<file path="src/rtl/ring_pkg.sv">
// ring_pkg: frame type codes, field widths and type helpers shared by the ring serial TX and RX.
package ring_pkg;
  localparam int ADDR_W = 4;
  localparam int DATA_W = 24;
  localparam int TYPE_W = 3;
  localparam int LONG_BITS = 37;
  localparam int SHORT_BITS = 12;
  typedef enum logic [2:0] {
    T_ACK    = 3'b000,
    T_DATA_3 = 3'b001,
    T_DATA_C = 3'b010,
    T_NACK   = 3'b011,
    T_TOKEN  = 3'b111
  } frame_type_e;
  function automatic logic is_long_type(input logic [2:0] t);
    return t == T_DATA_C || t == T_DATA_3;
  endfunction
  function automatic logic is_legal_type(input logic [2:0] t);
    return t inside {T_TOKEN, T_ACK, T_NACK, T_DATA_C, T_DATA_3};
  endfunction
endpackage

</file>
<file path="src/rtl/ring_frame_builder.sv">
// ring_frame_builder: packs captured fields into a left-justified frame body with even parity and its length.
module ring_frame_builder #(
  parameter int ADDR_W = 4,
  parameter int DATA_W = 24,
  parameter int BODY_W = 3 + 2 * ADDR_W + DATA_W + 2,
  parameter int CNT_W = 6
) (
  input  logic [2:0]        ftype,
  input  logic [ADDR_W-1:0] dest,
  input  logic [ADDR_W-1:0] src,
  input  logic              encode,
  input  logic [DATA_W-1:0] data,
  output logic [BODY_W-1:0] body,
  output logic [CNT_W-1:0]  len
);
  import ring_pkg::*;
  localparam int SHORT_W = 3 + 2 * ADDR_W + 1;
  logic [BODY_W-2:0] long_f;
  logic [SHORT_W-2:0] short_f;
  logic is_long;
  assign long_f = {ftype, dest, src, encode, data};
  assign short_f = {ftype, dest, src};
  assign is_long = is_long_type(ftype);
  // short bodies sit in the top bits so the shifter always sends from the MSB
  assign body = is_long ? {long_f, ^long_f} : {short_f, ^short_f, {(BODY_W - SHORT_W){1'b0}}};
  assign len = is_long ? CNT_W'(BODY_W) : CNT_W'(SHORT_W);
endmodule

</file>
<file path="src/rtl/ring_serial_tx.sv">
// ring_serial_tx: token-ring link transmitter, serialises one accepted frame MSB-first onto S_Data_out.
module ring_serial_tx #(
  parameter int GAP_BITS = 2,
  parameter int ADDR_W = ring_pkg::ADDR_W,
  parameter int DATA_W = ring_pkg::DATA_W
) (
  input  logic              Clk_S,
  input  logic              Rst_n,
  input  logic              TX_Valid,
  input  logic [2:0]        TX_Type,
  input  logic [ADDR_W-1:0] TX_Dest,
  input  logic [ADDR_W-1:0] TX_Src,
  input  logic              TX_Encode,
  input  logic [DATA_W-1:0] TX_Data,
  output logic              TX_Ready,
  output logic              TX_Done,
  output logic              TX_Err,
  output logic              S_Data_out
);
  import ring_pkg::*;
  localparam int BODY_W = 3 + 2 * ADDR_W + DATA_W + 2;
  localparam int CNT_W = $clog2(BODY_W + 1);
  localparam int GAP_W = GAP_BITS > 1 ? $clog2(GAP_BITS) : 1;
  localparam logic [2:0] S_IDLE  = 3'd0;
  localparam logic [2:0] S_START = 3'd1;
  localparam logic [2:0] S_SHIFT = 3'd2;
  localparam logic [2:0] S_STOP  = 3'd3;
  localparam logic [2:0] S_GAP   = 3'd4;
  logic [2:0] state;
  logic [BODY_W-1:0] shreg, body;
  logic [CNT_W-1:0] cnt, len;
  logic [GAP_W-1:0] gcnt;
  logic accept;
  assign accept = TX_Valid && TX_Ready;
  ring_frame_builder #(
    .ADDR_W(ADDR_W),
    .DATA_W(DATA_W),
    .BODY_W(BODY_W),
    .CNT_W (CNT_W)
  ) u_builder (
    .ftype (TX_Type),
    .dest  (TX_Dest),
    .src   (TX_Src),
    .encode(TX_Encode),
    .data  (TX_Data),
    .body  (body),
    .len   (len)
  );
  always_ff @(posedge Clk_S) begin
    if (!Rst_n) begin
      state <= S_IDLE;
      S_Data_out <= 1'b1;
      TX_Ready <= 1'b0;
      TX_Done <= 1'b0;
      TX_Err <= 1'b0;
      shreg <= '0;
      cnt <= '0;
      gcnt <= '0;
    end else begin
      TX_Done <= 1'b0;
      TX_Err <= 1'b0;
      case (state)
        S_IDLE: begin
          S_Data_out <= 1'b1;
          TX_Ready <= 1'b1;
          if (accept && is_legal_type(TX_Type)) begin
            state <= S_START;
            S_Data_out <= 1'b0;
            TX_Ready <= 1'b0;
            shreg <= body;
            cnt <= len - CNT_W'(1);
          end else if (accept) begin
            TX_Err <= 1'b1;
          end
        end
        S_START: begin
          state <= S_SHIFT;
          S_Data_out <= shreg[BODY_W-1];
          shreg <= shreg << 1;
        end
        S_SHIFT: begin
          // terminal count checked before decrement, so cnt never wraps
          if (cnt == '0) begin
            state <= S_STOP;
            S_Data_out <= 1'b1;
            TX_Done <= 1'b1;
          end else begin
            cnt <= cnt - CNT_W'(1);
            S_Data_out <= shreg[BODY_W-1];
            shreg <= shreg << 1;
          end
        end
        S_STOP: begin
          state <= S_GAP;
          S_Data_out <= 1'b1;
          gcnt <= GAP_W'(GAP_BITS - 1);
        end
        S_GAP: begin
          S_Data_out <= 1'b1;
          if (gcnt == '0) begin
            state <= S_IDLE;
            TX_Ready <= 1'b1;
          end else begin
            gcnt <= gcnt - GAP_W'(1);
          end
        end
        default: begin
          state <= S_IDLE;
          S_Data_out <= 1'b1;
          TX_Ready <= 1'b0;
        end
      endcase
    end
  end
endmodule

</file>
<file path="config.mk">
export PLATFORM = ihp-sg13g2
export DESIGN_NAME = ring_serial_tx
export DESIGN_NICKNAME = d
export VERILOG_FILES = /design/src/rtl/ring_pkg.sv /design/src/rtl/ring_frame_builder.sv /design/src/rtl/ring_serial_tx.sv
export SDC_FILE = /design/constraint.sdc
export NUM_CORES = 1
export LEC_CHECK = 0
export ABC_AREA = 1
export BUFFER_PORTS_ARGS = -buffer_cell sg13g2_buf_4
export CAP_MARGIN = 20
export CELL_PAD_IN_SITES_DETAIL_PLACEMENT = 0
export CELL_PAD_IN_SITES_GLOBAL_PLACEMENT = 1
export CORE_MARGIN = 17
export CORE_UTILIZATION = 40
export DETAILED_ROUTE_END_ITERATION = 7
export GPL_TIMING_DRIVEN = 0
export PLACE_DENSITY_LB_ADDON = 0.1
export SLEW_MARGIN = 25
export SYNTH_ARGS = -nofsm -noshare
export SYNTH_HDL_FRONTEND = slang
export SYNTH_HIERARCHICAL = 1
export SYNTH_SLANG_ARGS = --single-unit
</file>
<file path="constraint.sdc">
create_clock -name Clk_S -period 2.91 [get_ports Clk_S]
set_input_delay 0.582 -clock Clk_S [delete_from_list [all_inputs] [get_ports Clk_S]]
set_output_delay 0.582 -clock Clk_S [all_outputs]
set_load 0.02 [all_outputs]
</file>
==> results of run 1 <==
==> metrics by stage <==
step           total power, mW  cell area (um^2)  hold slack (ns)  instances  utilization (%)
4_1_cts                   2.88              7390            0.318        562             49.7
3_5_place_dp              2.60              7230            0.303        548             48.6
2_1_floorplan             2.17              6460            0.280        483                -
6_report                  2.86              7390            0.316        562             49.7
3_3_place_gp              2.48              7050            0.298        524             47.5
5_1_grt                   3.08              7390            0.344        562             49.7
==> cell families after synthesis <==
| logic type | after synthesis | share of synthesized area [%] |
|---|---|---|
| other cells | 3 | 0.358 |
| xor+xnor | 45 | 10.7 |
| compound gates | 132 | 19.7 |
| simple gates | 143 | 21.2 |
| flops | 51 | 41.0 |
| buf+inv | 58 | 6.97 |
==> routing by layer <==
metal   part of all wire [%]  routed length (um)  track usage (%)  vias up
Metal3                    42                4870             10.4       57
Metal5                     0                   0                0        -
Metal4                   3.1                 363                0        0
Metal1                     -                   -                -     1660
Metal2                    55                6320             16.6     1232
==> worst max-delay path, stage by stage <==
cell     delay (ns)
buf_4          0.08
nand2_1        0.06
nand2_1        0.05
a21oi_1        0.14
nor3_2         0.18
buf_4          0.15
buf_1          0.20
buf_4          0.16
buf_1          0.18
nand3_1        0.11
a21oi_1        0.07
==> cell type report <==
| cell class | count | area share (%) |
|---|---|---|
| buffer | 40 | 4.40 |
| clock buffer | 9 | 1.77 |
| clock inverter | 5 | 0.368 |
| inverter | 18 | 1.35 |
| multi-input combinational | 320 | 42.6 |
| sequential | 51 | 33.8 |
| tie | 54 | 5.31 |
| timing repair buffer | 65 | 10.4 |
==> power by group through the flow <==
stage	registers [mW]	logic, mW	clock network (mW)
finish	1.31	1.26	0.284
global route	1.32	1.44	0.318
CTS	1.31	1.28	0.294
detailed placement	1.33	1.27	0
global placement	1.32	1.16	0
floorplan	1.31	0.851	0
==> worst min-delay path by stage <==
stage	start	end	slack, ns
2_1_floorplan	cnt[1]	cnt[1]	0.28
3_3_place_gp	shreg[0]	shreg[0]	0.30
3_5_place_dp	shreg[0]	shreg[0]	0.30
4_1_cts	shreg[0]	shreg[0]	0.32
5_1_grt	shreg[0]	shreg[0]	0.34
6_report	shreg[0]	shreg[0]	0.32
==> state kept, by name, summed over array words and instances, names as in the netlist <==
signal      flops
shreg          37
cnt             6
state           3
S_Data_out      1
TX_Done         1
TX_Err          1
TX_Ready        1
gcnt            1
==> placed cells by master (no fill, tap or decap), types with 2 or more instances in the layout <==
master / synthesis / routed
a21oi_1: 88 / 88
and2_1: 2 / 2
buf_1: 33 / 57
buf_2: 3 / 3
buf_4: 4 / 54
dfrbpq_1: 51 / 51
inv_1: 17 / 22
nand2_1: 25 / 25
nand2_2: 11 / 11
nand2b_1: 4 / 4
nand2b_2: 2 / 2
nand3_1: 14 / 14
nor2_1: 12 / 12
nor2_2: 2 / 2
nor2b_1: 60 / 60
nor2b_2: 3 / 3
nor3_1: 4 / 4
nor3_2: 2 / 2
o21ai_1: 44 / 44
tiehi: 2 / 52
tielo: 1 / 2
xnor2_1: 29 / 29
xor2_1: 16 / 16
==> impl_metrics.sql, run 1 <==
INSERT INTO impl_metrics (metric_group, metric, value, unit) VALUES
('logic_synthesis', 'ys_dominant_reg_cell', 'dfrbpq_1', ''),
('critical_path', 'timing.critical_path.arrival', '1.97', 'ns'),
('critical_path', 'worst-path-max-fanout', '8', ''),
('critical_path', 'endpoint', 'shreg[0]', ''),
('logic_synthesis', 'yosysWarningCount', '4', ''),
('floorplan', 'ios', '43', ''),
('timing', 'worst_pin_slew', '0.215', 'ns'),
('clocking', 'cts_bufs_inserted', '9', ''),
('clocking', 'postcts_setup_bufs', '0', ''),
('power', 'power_frac_clock', '9.9', '%'),
('floorplan', 'initial_utilization', '41.0', '%'),
('logic_synthesis', 'synth-seq-cells', '51', ''),
('drt', 'route.detailed.wl_per_inst', '20.6', 'um'),
('timing', 'fmaxAchievable', '0.540', 'GHz'),
('timing', 'postLayoutSetupSlackWorst', '1.06', 'ns'),
('placed_design', 'placed_wire_length_estimate', '9.45', 'mm'),
('power', 'worst_ir_drop_vdd', '4.09', 'mV'),
('final_layout', 'final_layout_size_suffix_gt1_share', '13.9', '%'),
('drt', 'detail-route-antenna-nets', '0', ''),
('final_layout', 'total_area_of_multi_input_combinational_cells', '0.00314', 'mm^2'),
('logic_synthesis', 'synth_top_area_cell', 'dfrbpq_1', ''),
('floorplan', 'die_h', '157', 'um'),
('global_routing', 'grt_first_pass_wirelength', '18.5', 'mm'),
('final_layout', 'final-seq-area', '0.00250', 'mm^2'),
('logic_synthesis', 'ys_top_cells_by_area', 'dfrbpq_1 (41%), a21oi_1 (13%), nor2b_1 (8.9%), xnor2_1 (6.9%), o21ai_1 (6.6%)', ''),
('final_layout', 'areaGrowthSynthToFinish', '21.3', '%'),
('power', 'netSwitchingPower', '1.02', 'mW'),
('global_routing', 'grt_pass1_vias', '3070', ''),
('placed_design', 'dpl_worst_slack', '0.786', 'ns'),
('drt', 'vias_per_cell', '5.25', ''),
('critical_path', 'worst_setup_path_startpoint', 'TX_Type[0]', ''),
('logic_synthesis', 'syn_avg_cell_area', '14.1', 'um^2'),
('drt', 'wirelength', '11.6', 'mm'),
('placed_design', 'gpl.final_weighted_congestion', '0.472', ''),
('critical_path', 'worstSetupStartpointType', 'primary input', ''),
('placed_design', 'port_buffers', '41', ''),
('drt', 'vias', '2949', ''),
('timing', 'final_min_period_over_clock_period', '63.6', '%'),
('power', 'sequentialPowerShare', '45.9', '%'),
('timing', 'skew', '0.00760', 'ns'),
('timing', 'worst_slew_margin_rel', '91.4', '%'),
('power', 'netSwitchingFraction', '35.6', '%'),
('logic_synthesis', 'netlist_top_cells_count', 'a21oi_1 (88), nor2b_1 (60), dfrbpq_1 (51), o21ai_1 (44), buf_1 (33)', ''),
('clocking', 'cts.clk_slew.worst_paths', '0.05', 'ns'),
('critical_path', 'required_time_of_the_critical_path', '3.02', 'ns'),
('critical_path', 'worst-setup-path-type', 'primary input to flop', ''),
('global_routing', 'grt_start_max_net_pins', '9', ''),
('floorplan', 'die-area', '0.0248', 'mm^2'),
('drt', 'drc', '0', ''),
('final_layout', 'antenna-diode-count', '0', ''),
('flow_run', 'drv.max_cap_violation_count', '0', ''),
('timing', 'finalSetupTns', '0', 'ns'),
('global_routing', 'antenna_found_initial', '0', ''),
('clocking', 'clk_root_buffer_cell', 'buf_4', ''),
('status', 'status', 'finished clean', ''),
('clocking', 'clkSinkCount', '51', ''),
('global_routing', 'grt_remaining_overflow', '0', ''),
('clocking', 'clk-insertion-delay-late', '0.24', 'ns'),
('timing', 'setup_viol', '0', ''),
('floorplan', 'num_tap_cells', '0', ''),
('drt', 'number_of_design_rule_violations_left_by_the_first_detailed_router_iteration', '129', ''),
('min_path', 'worst_hold_check_path_type', 'flop to flop', ''),
('timing', 'finalWorstPathRequiredPeriod', '1.85', 'ns'),
('power', 'p_int', '1.84', 'mW'),
('power', 'comb_power_share', '44.2', '%'),
('timing', 'grt_setup_unrepaired', 'no', ''),
('logic_synthesis', 'gate_count_after_technology_mapping', '432', ''),
('global_routing', 'grt.total_usage', '6.57', '%'),
('floorplan', 'core_region', '0.0149', 'mm^2'),
('clocking', 'cts-hold-fix-buffers', '0', ''),
('clocking', 'ctsResizeCount', '0', '');
No activity file was read; power rests on OpenSTA's default activity.
==> inputs of run 2 (changes only) <==
Clock period 2.91 ns to 1.7 ns, I/O delays scaled along.
==> impl_metrics.sql, run 2 (synthesis gave the netlist of run 1 again) <==
INSERT INTO impl_metrics (metric_group, metric, value, unit) VALUES
('status', 'status', 'finished clean', ''),
('clocking', 'clk_root_buffer_cell', 'buf_4', ''),
('timing', 'hold_viol_final', '0', ''),
('floorplan', 'core_region', '0.0149', 'mm^2'),
('timing', 'holdWs', '0.285', 'ns'),
('floorplan', 'num_tap_cells', '0', ''),
('power', 'p_leak', '497', 'nW'),
('critical_path', 'critPathMaxStageDelay', '0.26', 'ns'),
('floorplan', 'initial_utilization', '41.0', '%'),
('timing', 'pins_over_their_fanout_limit', '0', ''),
('floorplan', 'die-area', '0.0248', 'mm^2'),
('final_layout', 'layout.cell_area.non_filler', '0.00739', 'mm^2'),
('timing', 'final_min_period_over_clock_period', '88.6', '%'),
('critical_path', 'worst_setup_path_startpoint', 'state[1]', ''),
('final_layout', 'final-seq-area', '0.00250', 'mm^2'),
('flow_run', 'drv.max_cap_violation_count', '0', ''),
('clocking', 'cts_bufs_inserted', '9', ''),
('placed_design', 'placed_wire_length_estimate', '9.45', 'mm'),
('drt', 'route.detailed.wl_per_inst', '20.6', 'um'),
('critical_path', 'reg2reg_slack', '0.19', 'ns'),
('critical_path', 'path_cells', 'nor2_1, nand2_1, a21oi_1, nor3_2, buf_4, buf_2, buf_2, buf_1, a21oi_1', ''),
('timing', 'fmaxAchievable', '0.664', 'GHz'),
('timing', 'worst_pin_slew', '0.215', 'ns'),
('global_routing', 'grt_start_max_net_pins', '9', ''),
('drt', 'number_of_design_rule_violations_left_by_the_first_detailed_router_iteration', '126', ''),
('placed_design', 'dpl-instance-area', '0.00723', 'mm^2'),
('final_layout', 'areaGrowthSynthToFinish', '21.4', '%'),
('timing', 'grt_setup_unrepaired', 'no', ''),
('critical_path', 'cp_slowest_cell', 'dfrbpq_1', ''),
('global_routing', 'grt_first_pass_wirelength', '18.5', 'mm'),
('global_routing', 'antenna_found_initial', '0', ''),
('critical_path', 'worst-setup-path-type', 'flop to flop', ''),
('floorplan', 'ios', '43', ''),
('timing', 'finalWorstPathRequiredPeriod', '1.51', 'ns'),
('drt', 'wirelength', '11.6', 'mm'),
('timing', 'setup_viol', '0', ''),
('clocking', 'postcts_setup_bufs', '0', ''),
('final_layout', 'post_layout_nonfiller_instances', '562', ''),
('drt', 'vias', '2952', ''),
('timing', 'skew', '0.00677', 'ns'),
('critical_path', 'crit-reg2reg-capture', 'shreg[6]', ''),
('critical_path', 'required_time_of_the_critical_path', '1.81', 'ns'),
('critical_path', 'critical_path.reg2reg.startpoint', 'state[1]', ''),
('final_layout', 'total_area_of_multi_input_combinational_cells', '0.00314', 'mm^2'),
('placed_design', 'port_buffers', '41', ''),
('clocking', 'number_of_h_tree_branching_levels', '3', ''),
('clocking', 'clkSinkCount', '51', ''),
('clocking', 'clk-insertion-delay-late', '0.24', 'ns'),
('final_layout', 'most_frequent_standard_cell_in_the_layout_excluding_fill_and_tap_cells', 'a21oi_1', ''),
('timing', 'postLayoutSetupSlackWorst', '0.193', 'ns'),
('final_layout', 'layout_top_registers', 'shreg: 37 flops, cnt: 6 flops, state: 3 flops', ''),
('drt', 'detail-route-antenna-nets', '0', ''),
('global_routing', 'grt_pass1_vias', '3070', ''),
('critical_path', 'worst-path-max-fanout', '8', ''),
('power', 'power.density', '664', 'mW/mm^2'),
('final_layout', 'final_layout_size_suffix_gt1_share', '14.6', '%'),
('critical_path', 'timing.critical_path.arrival', '1.62', 'ns'),
('final_layout', 'layout.cells.most_common_list', 'a21oi_1 (88), nor2b_1 (60), buf_4 (54)', ''),
('drt', 'vias_per_cell', '5.25', ''),
('clocking', 'cts.clk_slew.worst_paths', '0.05', 'ns'),
('final_layout', 'max_flop_register', 'shreg', ''),
('final_layout', 'final_net_count', '598', ''),
('drt', 'drt-pass1-iter-count', '4', ''),
('placed_design', 'dpl_worst_slack', '-0.182', 'ns'),
('power', 'power', '4.91', 'mW'),
('floorplan', 'die_width', '157', 'um'),
('critical_path', 'worstSetupStartpointType', 'flop', ''),
('min_path', 'worst_hold_check_path_type', 'primary input to flop', ''),
('power', 'worst_ir_drop_vdd', '7.16', 'mV'),
('final_layout', 'antenna-diode-count', '0', ''),
('critical_path', 'worstRegToRegCells', '9', ''),
('floorplan', 'rows', '32', ''),
('clocking', 'cts.path.max_buffers', '2', ''),
('global_routing', 'grt_remaining_overflow', '0', ''),
('final_layout', 'final.fill_count', '918', ''),
('clocking', 'tritoncts_clock_tree', 'done', ''),
('placed_design', 'gpl.final_weighted_congestion', '0.472', ''),
('global_routing', 'grt.total_usage', '6.57', '%'),
('critical_path', 'setup.worst_path.end_class', 'flop', ''),
('placed_design', 'cell_total_after_placement', '548', ''),
('timing', 'slew_violations', '0', ''),
('drt', 'drc', '0', ''),
('final_layout', 'largest_register_ffs', '37', ''),
('timing', 'worst_slew_margin_rel', '91.4', '%'),
('critical_path', 'endpoint', 'shreg[6]', ''),
('clocking', 'cts-hold-fix-buffers', '0', ''),
('floorplan', 'die_h', '157', 'um');
-- run 2: changes by cell type in the layout (fill, tap and decap cells not counted) --
cell,delta
buf_2,+4
buf_1,-4
-- run 2: through the flow --
step           util, %  TNS (ns)
2_1_floorplan        -         0
3_3_place_gp      47.5    -0.134
3_5_place_dp      48.6     -3.61
4_1_cts           49.7         0
5_1_grt           49.7         0
6_report          49.7         0
-- run 2: layout make-up --
type | count | share of cell area, %
Timing Repair Buffer | 65 | 10.5
Inverter | 18 | 1.35
Multi-Input combinational cell | 320 | 42.5
Tie cell | 54 | 5.30
Sequential cell | 51 | 33.8
Clock inverter | 5 | 0.368
Buffer | 40 | 4.39
Clock buffer | 9 | 1.77
-- run 2: worst min-delay path by stage --
stage	slack, ns	from	endpoint	cells past startpoint
finish	0.29	TX_Valid	TX_Err	3
detailed placement	0.30	shreg[0]	shreg[0]	2
global route	0.28	TX_Valid	TX_Err	3
CTS	0.28	TX_Valid	TX_Err	3
global placement	0.30	shreg[0]	shreg[0]	2
floorplan	0.28	cnt[1]	cnt[1]	2
-- run 2: critical path, delay by kind of cell (launching register included) --
kind / cells / cell delay, ns
AO/OA/AOI/OAI: 2 / 0.19
buffers and inverters: 4 / 0.60
flip-flops: 1 / 0.26
AND/OR/NAND/NOR: 3 / 0.34
-- run 2: what timing repair did --
| action | 4_1_cts | 5_1_grt |
|---|---|---|
| gates cloned | 0 | 0 |
| resized for setup | 1 | 3 |
| setup endpoints to repair | 2 | 13 |
-- run 2: where the power goes --
| part | switching, mW | internal [mW] |
|---|---|---|
| clock | 0.276 | 0.204 |
| combinational | 1.34 | 0.841 |
| sequential | 0.120 | 2.12 |
| total | 1.74 | 3.17 |
-- run 2: layer usage --
metal / up-vias / track usage, % / routed length (um)
Metal1: 1659 / - / -
Metal2: 1236 / 16.6 / 6300
Metal3: 55 / 10.4 / 4880
Metal4: 2 / 0 / 358
Metal5: - / 0 / 36
==> inputs of run 3 (changes only) <==
Settings changed: CELL_PAD_IN_SITES_GLOBAL_PLACEMENT 1 to 2, CORE_UTILIZATION 40 to 34, RECOVER_POWER set to 50.
==> impl_metrics.sql, run 3 (synthesis gave the netlist of run 1 again) <==
INSERT INTO impl_metrics (metric_group, metric, value, unit) VALUES
('status', 'status', 'finished clean', ''),
('timing', 'final_min_period_over_clock_period', '87.5', '%'),
('placed_design', 'dpl-instance-area', '0.00723', 'mm^2'),
('flow_run', 'drv.max_cap_violation_count', '0', ''),
('global_routing', 'grt_pass1_vias', '3095', ''),
('critical_path', 'crit_buf_inv', '4', ''),
('timing', 'hold_viol_final', '0', ''),
('timing', 'worst_slew_margin_rel', '91.3', '%'),
('drt', 'route.detailed.wl_per_inst', '21.4', 'um'),
('drt', 'detail-route-antenna-nets', '0', ''),
('final_layout', 'largest_register_ffs', '37', ''),
('critical_path', 'critPathMostFrequentCell', 'buf_2', ''),
('timing', 'holdWs', '0.276', 'ns'),
('global_routing', 'grt.total_usage', '6.09', '%'),
('final_layout', 'total_area_of_multi_input_combinational_cells', '0.00315', 'mm^2'),
('final_layout', 'final.fill_count', '1140', ''),
('clocking', 'clk-insertion-delay-late', '0.25', 'ns'),
('final_layout', 'layout.cells.most_common_list', 'a21oi_1 (87), nor2b_1 (60), buf_1 (58)', ''),
('floorplan', 'ios', '43', ''),
('drt', 'number_of_design_rule_violations_left_by_the_first_detailed_router_iteration', '100', ''),
('power', 'p_leak', '631', 'nW'),
('critical_path', 'path_cells', 'nor2_1, nand2_1, a21oi_2, nor3_2, buf_4, buf_2, buf_2, buf_1, nand3_1', ''),
('power', 'worst_ir_drop_vdd', '6.41', 'mV'),
('floorplan', 'die_h', '168', 'um'),
('critical_path', 'critPathMaxStageDelay', '0.27', 'ns'),
('power', 'power.density', '668', 'mW/mm^2'),
('timing', 'finalWorstPathRequiredPeriod', '1.49', 'ns'),
('final_layout', 'final_layout_size_suffix_gt1_share', '13.7', '%'),
('global_routing', 'antenna_found_initial', '0', ''),
('drt', 'vias', '2913', ''),
('critical_path', 'worstRegToRegCells', '9', ''),
('global_routing', 'grt_start_max_net_pins', '9', ''),
('critical_path', 'worst-path-max-fanout', '8', ''),
('critical_path', 'cp_slowest_cell', 'dfrbpq_1', ''),
('clocking', 'tritoncts_clock_tree', 'done', ''),
('timing', 'fmaxAchievable', '0.672', 'GHz'),
('floorplan', 'die-area', '0.0282', 'mm^2'),
('drt', 'detailed_routed_wire_length_on_metal4', '124', 'um'),
('floorplan', 'die_width', '168', 'um'),
('drt', 'drt-pass1-iter-count', '4', ''),
('final_layout', 'final-seq-area', '0.00250', 'mm^2'),
('critical_path', 'crit-reg2reg-capture', 'S_Data_out', ''),
('final_layout', 'most_frequent_standard_cell_in_the_layout_excluding_fill_and_tap_cells', 'a21oi_1', ''),
('timing', 'setup_viol', '0', ''),
('critical_path', 'reg2reg_slack', '0.21', 'ns'),
('min_path', 'worst_hold_check_path_type', 'primary input to flop', ''),
('critical_path', 'required_time_of_the_critical_path', '1.80', 'ns'),
('timing', 'slew_violations', '0', ''),
('timing', 'grt_setup_unrepaired', 'no', ''),
('placed_design', 'gpl.final_weighted_congestion', '0.470', ''),
('global_routing', 'grt_first_pass_wirelength', '19.4', 'mm'),
('clocking', 'cts.clk_slew.worst_paths', '0.05', 'ns'),
('timing', 'worst_pin_slew', '0.218', 'ns'),
('placed_design', 'placed_wire_length_estimate', '9.65', 'mm'),
('drt', 'metal3_wl', '5.21', 'mm'),
('critical_path', 'worstSetupStartpointType', 'flop', ''),
('critical_path', 'critical_path.reg2reg.startpoint', 'state[1]', ''),
('clocking', 'cts_bufs_inserted', '9', ''),
('final_layout', 'final_net_count', '598', ''),
('timing', 'pins_over_their_fanout_limit', '0', ''),
('critical_path', 'timing.critical_path.arrival', '1.59', 'ns'),
('placed_design', 'port_buffers', '41', ''),
('placed_design', 'cell_total_after_placement', '548', ''),
('min_path', 'min_path_cells', '3', ''),
('min_path', 'worstHoldEndpoint', 'TX_Err', ''),
('final_layout', 'antenna-diode-count', '0', ''),
('global_routing', 'grt_remaining_overflow', '0', ''),
('power', 'power', '4.91', 'mW'),
('clocking', 'cts-hold-fix-buffers', '0', ''),
('critical_path', 'worst-setup-path-type', 'flop to flop', ''),
('min_path', 'hold_path.startpoint', 'TX_Valid', ''),
('final_layout', 'layout.cell_area.non_filler', '0.00735', 'mm^2'),
('clocking', 'cts.path.max_buffers', '2', ''),
('drt', 'wirelength', '12.0', 'mm'),
('clocking', 'clkSinkCount', '51', ''),
('drt', 'vias_per_cell', '5.18', ''),
('clocking', 'postcts_setup_bufs', '0', ''),
('floorplan', 'num_tap_cells', '0', ''),
('final_layout', 'areaGrowthSynthToFinish', '20.8', '%'),
('clocking', 'number_of_h_tree_branching_levels', '3', ''),
('critical_path', 'setup.worst_path.end_class', 'flop', ''),
('clocking', 'clk_root_buffer_cell', 'buf_4', ''),
('floorplan', 'initial_utilization', '35.5', '%'),
('final_layout', 'max_flop_register', 'shreg', ''),
('drt', 'drc', '0', ''),
('critical_path', 'critical_path_s_top_delay_family', 'buffers and inverters', ''),
('drt', 'detail_route.wirelength.metal2', '6.67', 'mm'),
('floorplan', 'rows', '34', ''),
('final_layout', 'layout_top_registers', 'shreg: 37 flops, cnt: 6 flops, state: 3 flops', ''),
('final_layout', 'post_layout_nonfiller_instances', '562', ''),
('timing', 'skew', '0.0117', 'ns'),
('floorplan', 'core_region', '0.0171', 'mm^2');
-- run 3: changes by cell type in the layout (fill, tap and decap cells not counted) --
cell     before  now
buf_2         7    8
buf_1        53   58
a21oi_2       0    1
nor2_2        2    1
a21oi_1      88   87
buf_4        54   48
nor2_1       12   13
-- run 3: cell type report --
type                    count  area share (%)
clock inverters             5           0.370
plain buffers              40            4.22
flip-flops and latches     51            34.0
multi-input cells         320            42.8
clock buffers               9            1.78
inverters                  18            1.36
tie cells                  54            5.33
repair buffers             65            10.2
-- run 3: power breakdown --
group	internal (mW)	switching (mW)
combinational	0.809	1.37
sequential	2.12	0.118
clock	0.205	0.289
-- run 3: timing repair --
action / CTS / global route
setup endpoints to repair: 6 / 31
endpoints found under the hold margin: 0 / 0
pin swaps: 0 / 0
gates resized for setup: 1 / 5
-- run 3: how the worst max path moves through the flow --
stage | startpoint | endpoint | slack, ns | depth (start not counted)
global placement | TX_Type[0] | cnt[5] | -0.12 | 12
global route | state[1] | shreg[32] | 0.008 | 9
CTS | state[1] | shreg[11] | 0.08 | 10
detailed placement | TX_Type[0] | shreg[36] | -0.21 | 11
finish | state[1] | S_Data_out | 0.21 | 9
floorplan | TX_Type[0] | cnt[5] | 0.30 | 11
-- run 3: metrics by stage --
| stage | util, % | TNS (ns) | worst slack (ns) |
|---|---|---|---|
| after floorplan | - | 0 | 0.298 |
| after global placement | 41.1 | -0.213 | -0.123 |
| after detailed placement | 42.1 | -4.45 | -0.208 |
| after CTS | 43.1 | 0 | 0.0795 |
| after global routing | 42.9 | 0 | 0.00788 |
| final | 42.9 | 0 | 0.212 |
-- run 3: metal layers --
| metal | up-vias | track usage, % | share of wire (%) |
|---|---|---|---|
| Metal4 | 0 | 0 | 1.0 |
| Metal2 | 1225 | 15.7 | 56 |
| Metal1 | 1661 | - | - |
| Metal3 | 27 | 9.40 | 43 |
| Metal5 | - | 0 | 0 |
-- run 3: worst register-to-register path: stages (launching register included) --
cell and delay (ns):
dfrbpq_1 0.27, nor2_1 0.10, nand2_1 0.07, a21oi_2 0.06, nor3_2 0.16, buf_4 0.15
buf_2 0.13, buf_2 0.11, buf_1 0.18, nand3_1 0.12
